[config.mk]
export PLATFORM = asap7
export DESIGN_NAME = ahb_sramc_gen2
export DESIGN_NICKNAME = d
export VERILOG_FILES = /design/src/rtl/ahb_sramc_pkg.sv /design/src/rtl/ahb_sramc_lane_dec.sv /design/src/rtl/ahb_sramc_gen2.sv
export SDC_FILE = /design/constraint.sdc
export NUM_CORES = 1
export LEC_CHECK = 0
export ABC_CLOCK_PERIOD_IN_PS = 360
export BUFFER_PORTS_ARGS = -buffer_cell BUFx2_ASAP7_75t_R
export CORE_MARGIN = 1
export CORE_UTILIZATION = 37
export CORNER = TC
export DETAILED_ROUTE_END_ITERATION = 10
export PLACE_DENSITY_LB_ADDON = 0.15
export SLEW_MARGIN = 25
export SYNTH_ARGS = -nofsm -noshare
export SYNTH_HDL_FRONTEND = slang
export SYNTH_SLANG_ARGS = --single-unit
[constraint.sdc]
# times in ps, capacitances in fF
create_clock -name hclk -period 360 [get_ports hclk]
set_clock_uncertainty 20 [all_clocks]
set_input_delay 90 -clock hclk [delete_from_list [all_inputs] [get_ports hclk]]
set_output_delay 90 -clock hclk [all_outputs]
set_load 2 [all_outputs]
[src/rtl/ahb_sramc_pkg.sv]
// Shared encodings for the AHB-to-SRAM controller.
//   htrans / hsize / hresp codes and the controller FSM state type.
package ahb_sramc_pkg;

  localparam logic [1:0] HTRANS_IDLE   = 2'b00;
  localparam logic [1:0] HTRANS_BUSY   = 2'b01;
  localparam logic [1:0] HTRANS_NONSEQ = 2'b10;
  localparam logic [1:0] HTRANS_SEQ    = 2'b11;

  localparam logic [2:0] HSIZE_BYTE  = 3'd0;
  localparam logic [2:0] HSIZE_HALF  = 3'd1;
  localparam logic [2:0] HSIZE_WORD  = 3'd2;
  localparam logic [2:0] HSIZE_DWORD = 3'd3;

  localparam logic [1:0] HRESP_OKAY  = 2'b00;
  localparam logic [1:0] HRESP_ERROR = 2'b01;

  typedef enum logic [2:0] {
    StIdle,
    StWr,
    StRdWait,
    StRdLast,
    StErr1,
    StErr2
  } state_e;

endpackage

[src/rtl/ahb_sramc_lane_dec.sv]
// Byte-lane decoder.
//   i_hsize    : AHB transfer size
//   i_addr_lo  : byte offset of haddr within one data word
//   o_be       : byte enables of the lanes the transfer touches
//   o_size_err : size wider than the bus, or address not size-aligned
module ahb_sramc_lane_dec #(
  parameter int unsigned DATA_W = 32
) (
  input  logic [2:0]                   i_hsize,
  input  logic [$clog2(DATA_W/8)-1:0]  i_addr_lo,
  output logic [DATA_W/8-1:0]          o_be,
  output logic                         o_size_err
);

  localparam int unsigned BYTES = DATA_W / 8;
  localparam int unsigned LB    = $clog2(BYTES);

  logic w_too_big;
  logic w_misalign;

  always_comb begin
    w_too_big  = (i_hsize > 3'(LB));
    w_misalign = 1'b0;
    for (int unsigned j = 0; j < LB; j++) begin
      if ((j < 32'(i_hsize)) && i_addr_lo[j]) w_misalign = 1'b1;
    end
    o_be = '0;
    if (!w_too_big) begin
      // A lane is enabled when it falls in the same size-aligned group as the address.
      for (int unsigned i = 0; i < BYTES; i++) begin
        o_be[i] = ((i >> i_hsize) == (32'(i_addr_lo) >> i_hsize));
      end
    end
    o_size_err = w_too_big | w_misalign;
  end

endmodule

[src/rtl/ahb_sramc_gen2.sv]
// AHB-Lite slave in front of a single-port synchronous SRAM.
//   AHB side : hsel/hwrite/hready_in/htrans/hsize/hburst/haddr/hwdata in,
//              hready_out/hresp/hrdata out. Zero-wait writes, 1+RD_WAIT wait reads,
//              two-cycle ERROR response for bad size/alignment/range.
//   SRAM side: sram_cs/sram_we/sram_be/sram_addr/sram_wdata out, sram_rdata in
//              (valid the cycle after a read strobe, held until the next strobe).
module ahb_sramc_gen2
  import ahb_sramc_pkg::*;
#(
  parameter int unsigned DATA_W  = 32,
  parameter int unsigned DEPTH   = 4096,
  parameter int unsigned ADDR_W  = 32,
  parameter int unsigned RD_WAIT = 0
) (
  input  logic                      hclk,
  input  logic                      hreset,
  input  logic                      hsel,
  input  logic                      hwrite,
  input  logic                      hready_in,
  input  logic [1:0]                htrans,
  input  logic [2:0]                hsize,
  input  logic [2:0]                hburst,
  input  logic [ADDR_W-1:0]         haddr,
  input  logic [DATA_W-1:0]         hwdata,
  output logic                      hready_out,
  output logic [1:0]                hresp,
  output logic [DATA_W-1:0]         hrdata,
  output logic                      sram_cs,
  output logic                      sram_we,
  output logic [DATA_W/8-1:0]       sram_be,
  output logic [$clog2(DEPTH)-1:0]  sram_addr,
  output logic [DATA_W-1:0]         sram_wdata,
  input  logic [DATA_W-1:0]         sram_rdata
);

  localparam int unsigned BYTES    = DATA_W / 8;
  localparam int unsigned LB       = $clog2(BYTES);
  localparam int unsigned SA_W     = $clog2(DEPTH);
  localparam logic [1:0]  LAST_CNT = 2'(RD_WAIT);

  // Bursts carry a full address per beat and NONSEQ/SEQ are treated alike.
  logic w_unused;
  assign w_unused = ^hburst ^ htrans[0];

  logic             w_valid;
  logic             w_size_err;
  logic             w_range_err;
  logic             w_err;
  logic [BYTES-1:0] w_be;
  logic [SA_W-1:0]  w_idx;

  assign w_valid = hsel & hready_in & htrans[1];
  assign w_idx   = haddr[SA_W+LB-1:LB];

  if (ADDR_W > SA_W + LB) begin : g_range
    assign w_range_err = |haddr[ADDR_W-1:SA_W+LB];
  end else begin : g_no_range
    assign w_range_err = 1'b0;
  end

  assign w_err = w_size_err | w_range_err;

  ahb_sramc_lane_dec #(
    .DATA_W(DATA_W)
  ) u_lane_dec (
    .i_hsize   (hsize),
    .i_addr_lo (haddr[LB-1:0]),
    .o_be      (w_be),
    .o_size_err(w_size_err)
  );

  state_e           r_state;
  logic [1:0]       r_cnt;
  logic             r_hready;
  logic [1:0]       r_hresp;
  logic             r_cs;
  logic             r_we;
  logic [BYTES-1:0] r_be;
  logic [SA_W-1:0]  r_sa;

  always_ff @(posedge hclk) begin
    if (hreset) begin
      r_state  <= StIdle;
      r_cnt    <= '0;
      r_hready <= 1'b1;
      r_hresp  <= HRESP_OKAY;
      r_cs     <= 1'b0;
      r_we     <= 1'b0;
      r_be     <= '0;
      r_sa     <= '0;
    end else begin
      // SRAM strobes last a single cycle unless re-armed below.
      r_cs <= 1'b0;
      r_we <= 1'b0;
      r_be <= '0;
      r_sa <= '0;
      unique case (r_state)
        StRdWait: begin
          if (r_cnt == LAST_CNT) begin
            r_state  <= StRdLast;
            r_hready <= 1'b1;
          end else begin
            r_cnt <= r_cnt + 2'd1;
          end
        end
        StErr1: begin
          r_state  <= StErr2;
          r_hready <= 1'b1;
        end
        default: begin
          // IDLE, WR, RD_LAST and ERR2 end a data phase and may take a new address phase.
          r_hready <= 1'b1;
          r_hresp  <= HRESP_OKAY;
          r_cnt    <= '0;
          if (!w_valid) begin
            r_state <= StIdle;
          end else if (w_err) begin
            r_state  <= StErr1;
            r_hready <= 1'b0;
            r_hresp  <= HRESP_ERROR;
          end else if (hwrite) begin
            r_state <= StWr;
            r_cs    <= 1'b1;
            r_we    <= 1'b1;
            r_be    <= w_be;
            r_sa    <= w_idx;
          end else begin
            r_state  <= StRdWait;
            r_hready <= 1'b0;
            r_cs     <= 1'b1;
            r_be     <= '1;
            r_sa     <= w_idx;
          end
        end
      endcase
    end
  end

  assign hready_out = r_hready;
  assign hresp      = r_hresp;
  assign hrdata     = (r_state == StRdLast) ? sram_rdata : '0;
  // Suppress the strobe in the very cycle a reset is being sampled.
  assign sram_cs    = r_cs & ~hreset;
  assign sram_we    = r_we & ~hreset;
  assign sram_be    = r_be;
  assign sram_addr  = r_sa;
  assign sram_wdata = (r_state == StWr) ? hwdata : '0;

endmodule

==> metrics, run 1 <==
setup TNS 0 ps; Power Density 4010 mW/mm^2; Fillers 369; family with the most delay on the worst path buffers and inverters; core area 59.2 sq um; CP Launch Type flop; Top FF cell, synth DFFHQNx1; synth cell count leaders 77 x AND2x2, 27 x INVx1, 25 x DFFHQNx1, 15 x OA21x2, 9 x BUFx2; Final ANT Viol Nets 0; Clock Sinks 25; Critical Path End Type output pin; syn nets 305; Max stage delay on crit path between 60 and 70 ps; grt ovf 0; P_int 0.116 mW; final hold violation count 0; RePlAce Congestion 0.542; Post-Route Utilization 0.646; initial drt markers 36; final setup fails 0; flops & latches, synth 25; max frequency 2840 MHz; share of cells above drive strength 1 0.802; minimum clock period 353 ps; Async SR Flop Fraction 0; Synthesis Warnings 1; Slew @ Worst Pin 75.7 ps; outcome complete, no violations; FF/Latch Area 7.29 sq um; net switching power roughly 0.037 mW; largest net degree at the start of global routing 33; leakage power approximately 44 nW; vias in the first global route 2270; Comb power frac 0.235; fin nets slightly below 500; vias per inst 5.18; Die ar. 97.3 sq um; CTS tree built; cells along the critical path BUFx3 > AND3x1 > BUFx6f > AND2x2 > BUFx2; fin cells 440; via count ~2300; H-tree levels 1; n_diodes 0; relative slew slack 0.763; dpl cells 432; WL per Instance 1.51 um; Worst EP arrival 243 ps; design area around 38 sq um; drt total wl 666 um; io pins 194; MaxCap Viol Count 0; CTS clock-pin slew for the worst setup and hold paths 40 ps; top-count cell post-synth AND2x2; critical path class reg2out; Buf/Inv on CP 3; row count 28; Post-Syn Area per Cell approximately 0.12 sq um; die extent in y 9.87 um; initial core utilization 0.387; Synth top area share 0.318; Final Slew Violations 0; synthesized cell area 22.9 sq um; Worst-Skew Late Latency 49 ps; number of remaining DRC errors 0; HP Class in2reg; CTS Buf Count 3; width of the die 9.87 um; clock buffer depth 2; Layout area overhead 67.1%; # port buffers approximately 190; Synth cell types 30; CTS root buf BUFx2; hold slack 31.9 ps; Final HPWL DP 598 um; multi-input logic area 13.3 sq um; placed inst area approximately 37 sq um; slowest CP cell DFFHQNx1; ranking of synthesized cells by area DFFHQNx1 32%, AND2x2 29%, OA21x2 6.7%; Sw Ratio 0.242; Syn Inst Count 196; peak fanout along the critical path 32; Final period util 0.980; Seq pwr share 0.538; first-pass GRT wire length 1050 um; First-pass DRT Iterations 3; CP required 250 ps; power share of the clock group 0.227; register area share after synthesis 0.318; RSZ-0062 raised after global routing true; leading area contributor after synthesis DFFHQNx1; Peak VDD IR between 1.5 and 2 mV; GRT Overall Usage 0.0816
[layout by cell type (no fill, tap or decap), drive strengths merged]
master  synthesis  layout
OR2             1       1
AO32            1       1
OR4             6       6
AO211           1       1
NOR3            1       1
TIELO           1       1
AND2           82      82
NAND2           2       2
AND3            3       3
OA21           15      15
NAND3           1       1
BUF            11     199
OR5             1       1
DFFHQN         25      25
AOI21           3       3
INV            27      27
NOR2            2       2
AND4            2       2
AO21            2       2
OAI21           1       1
AOI211          1       1
XOR2            1       1
OR3             3       3
AND5            1       1
OA31            2       2
[power groups by stage]
stage                     Combinational (mW)  Sequential (mW)  Clock, mW
final                                 0.0361           0.0825     0.0348
after global routing                  0.0380           0.0826     0.0377
after CTS                             0.0363           0.0825     0.0356
after detailed placement              0.0361           0.0863          0
after global placement                0.0357           0.0863          0
after floorplan                       0.0135           0.0862          0
[worst paths after layout]
path	start	endpoint	slack (ps)	cells after the start
setup / recovery	r_state[1]	sram_wdata[4]	7	5
hold / removal	hreset	r_state[1]	32	2
setup reg to reg	r_state[1]	sram_addr[2]	88	6
hold reg to reg	hready_out	hready_out	46	2
[worst register-to-register path, stage delays in order, from the launching register on]
cell and delay (ps):
DFFHQNx1 61, BUFx3 24, BUFx3 18, XOR2x2 33, AO211x2 31, NOR3x2 40, AND2x2 36
[metal layers]
metal,wire [um],vias up,GRT usage,part of all wire
M1,-,984,-,-
M2,210,985,0.158,0.32
M3,263,207,0.150,0.39
M4,106,104,0.0409,0.16
M5,85,0,0.0551,0.13
M6,0,0,0,0
M7,0,-,0,0
[final cells by class]
| type | instances | area share |
|---|---|---|
| tie cells | 1 | 0.00114 |
| repair buffers | 195 | 0.378 |
| multi-input cells | 132 | 0.348 |
| flip-flops and latches | 25 | 0.191 |
| well taps | 56 | 0.0427 |
| clock buffers | 4 | 0.00762 |
| inverters | 27 | 0.0313 |
[cell families after synthesis]
kind of cell              after synthesis  share of synthesized area
DFF                                    25                      0.318
other                                   1                    0.00191
and+or+nand+nor                       105                      0.438
AOI/OAI and AO/OA                      26                      0.137
xor gates and xnor gates                1                    0.00701
buffers and inverters                  38                     0.0981
[flip-flops by register name, indices dropped and copies added, names as in the netlist]
signal	flops
hready_out	1
hresp	1
r_cnt	2
r_cs	1
r_state	3
r_we	1
sram_addr	12
sram_be	4
[repair_timing]
action / CTS / global route
hold buffers: 0 / 0
cloned: 0 / 1
resized for setup: 5 / 5
setup endpoints to repair: 64 / 64
setup buffers: 2 / 1
[metrics by stage]
step / setup slack [ps] / total power, mW
after floorplan: 61.4 / 0.0998
after global placement: 39.4 / 0.122
after detailed placement: 38.7 / 0.122
after CTS: 1.24 / 0.154
after global routing: -0.632 / 0.158
final: 7.28 / 0.153
Power figures use the tool's default switching activity.
==> inputs of run 2 (changes only) <==
CORE_MARGIN = 1.5   (was 1)
HOLD_SLACK_MARGIN = 15.0   (was not set)
==> metrics, run 2 (synthesis gave the netlist of run 1 again) <==
final hold violation count 0; die extent in y 10.9 um; P_int 0.141 mW; first-pass GRT wire length 1160 um; leakage power 45.3 nW; grt ovf 0; Sw Ratio 0.221; CTS Buf Count 3; hold slack 28.3 ps; fin nets 494; multi-input logic area 13.4 sq um; RSZ-0062 raised after global routing false; Die ar. between 100 and 150 sq um; GRT Overall Usage 0.0750; Seq pwr share 0.455; Final period util 0.975; Slew @ Worst Pin 72.5 ps; commonest non-fill, non-tap cell in the layout BUFx2; initial drt markers 37; width of the die 10.9 um; peak fanout along the critical path 16; n_diodes 0; Layout area overhead 69.5%; Final Slew Violations 0; fin cells 440; via count 2345; most frequent cells in the layout 191 x BUFx2, 77 x AND2x2, 27 x INVx1, 25 x DFFHQNx1, 15 x OA21x2; power share of the clock group 0.344; CTS clock-pin slew for the worst setup and hold paths 47 ps; RePlAce Congestion 0.519; final setup fails 0; Clock Sinks 25; FF/Latch Area 7.29 sq um; setup TNS 0 ps; Final HPWL DP 691 um; max frequency 2850 MHz; Final ANT Viol Nets 0; GR peak layer M2; Power Density between 4000 and 5000 mW/mm^2; MaxCap Viol Count 0; Post-Route Utilization 0.655; M4 GRT Util 0.0412; outcome complete, no violations; WL per Instance 1.73 um; Worst-Skew Late Latency 50 ps; Critical Path End Type output pin; CTS tree built; CTS root buf BUFx2; io pins 194; number of remaining DRC errors 0; vias in the first global route 2308; row count 28; Comb power frac 0.202; critical path class reg2out; relative slew slack 0.774; First-pass DRT Iterations 3; H-tree levels 1; M3 Use GR 0.130; HP Class in2reg; dpl cells 432; largest net degree at the start of global routing 33; clock buffer depth 2; # port buffers between 150 and 200; Fillers 346; Peak VDD IR 2.34 mV; max reg flops 12; share of cells above drive strength 1 0.802; initial core utilization 0.387; minimum clock period 351 ps; core area 59.2 sq um; hold buffers post-CTS 0; Tot Pwr 0.181 mW; vias per inst 5.33; CP Launch Type flop; net switching power 0.0402 mW; drt total wl 762 um; CP required 250 ps; M2 global-route usage 0.142; Worst EP arrival 241 ps
[run 2: stage by stage]
| step | area [sq um] | setup WS (ps) |
|---|---|---|
| after floorplan | 22.9 | 61.4 |
| after global placement | 37.4 | 39.4 |
| after detailed placement | 37.4 | 37.9 |
| after CTS | 38.4 | 4.13 |
| after global routing | 38.8 | 0.942 |
| final | 38.8 | 9.03 |
[run 2: timing repair]
action | 4_1_cts | 5_1_grt
hold endpoints to repair | 0 | 0
setup endpoints to repair | 64 | 64
setup buffers | 2 | 0
resized for setup | 6 | 9
cloned | 0 | 2
[run 2: metal layers]
layer	up-vias	wire length [um]
M1	984	-
M2	1066	268
M4	95	98
M5	0	103
M3	200	291
M6	0	0
M7	-	0
[run 2: power groups by stage]
stage | clock (mW) | sequential (mW) | combinational [mW]
floorplan | 0 | 0.0862 | 0.0135
global route | 0.0642 | 0.0825 | 0.0384
CTS | 0.0623 | 0.0825 | 0.0364
finish | 0.0623 | 0.0825 | 0.0366
detailed placement | 0 | 0.0863 | 0.0362
global placement | 0 | 0.0863 | 0.0359
[run 2: worst max-delay path: stages, from the launching register on]
cell      delay, ps
DFFHQNx1         66
BUFx3            23
AND3x2           32
BUFx6f           25
AND2x2           23
BUFx2            21
[run 2: final timing paths]
check	startpoint	end	slack, ps	depth (start not counted)
max	r_state[1]	sram_wdata[28]	9	5
max reg2reg	r_state[1]	sram_addr[2]	102	5
min	haddr[11]	sram_addr[9]	28	2
min reg2reg	hresp[0]	hresp[0]	47	2
[run 2: cell type report]
type	count	area share
timing repair buffer	195	0.375
multi-input combinational	132	0.346
sequential	25	0.188
tap	56	0.0421
inverter	27	0.0304
clock buffer	4	0.0169
tie	1	0.00113
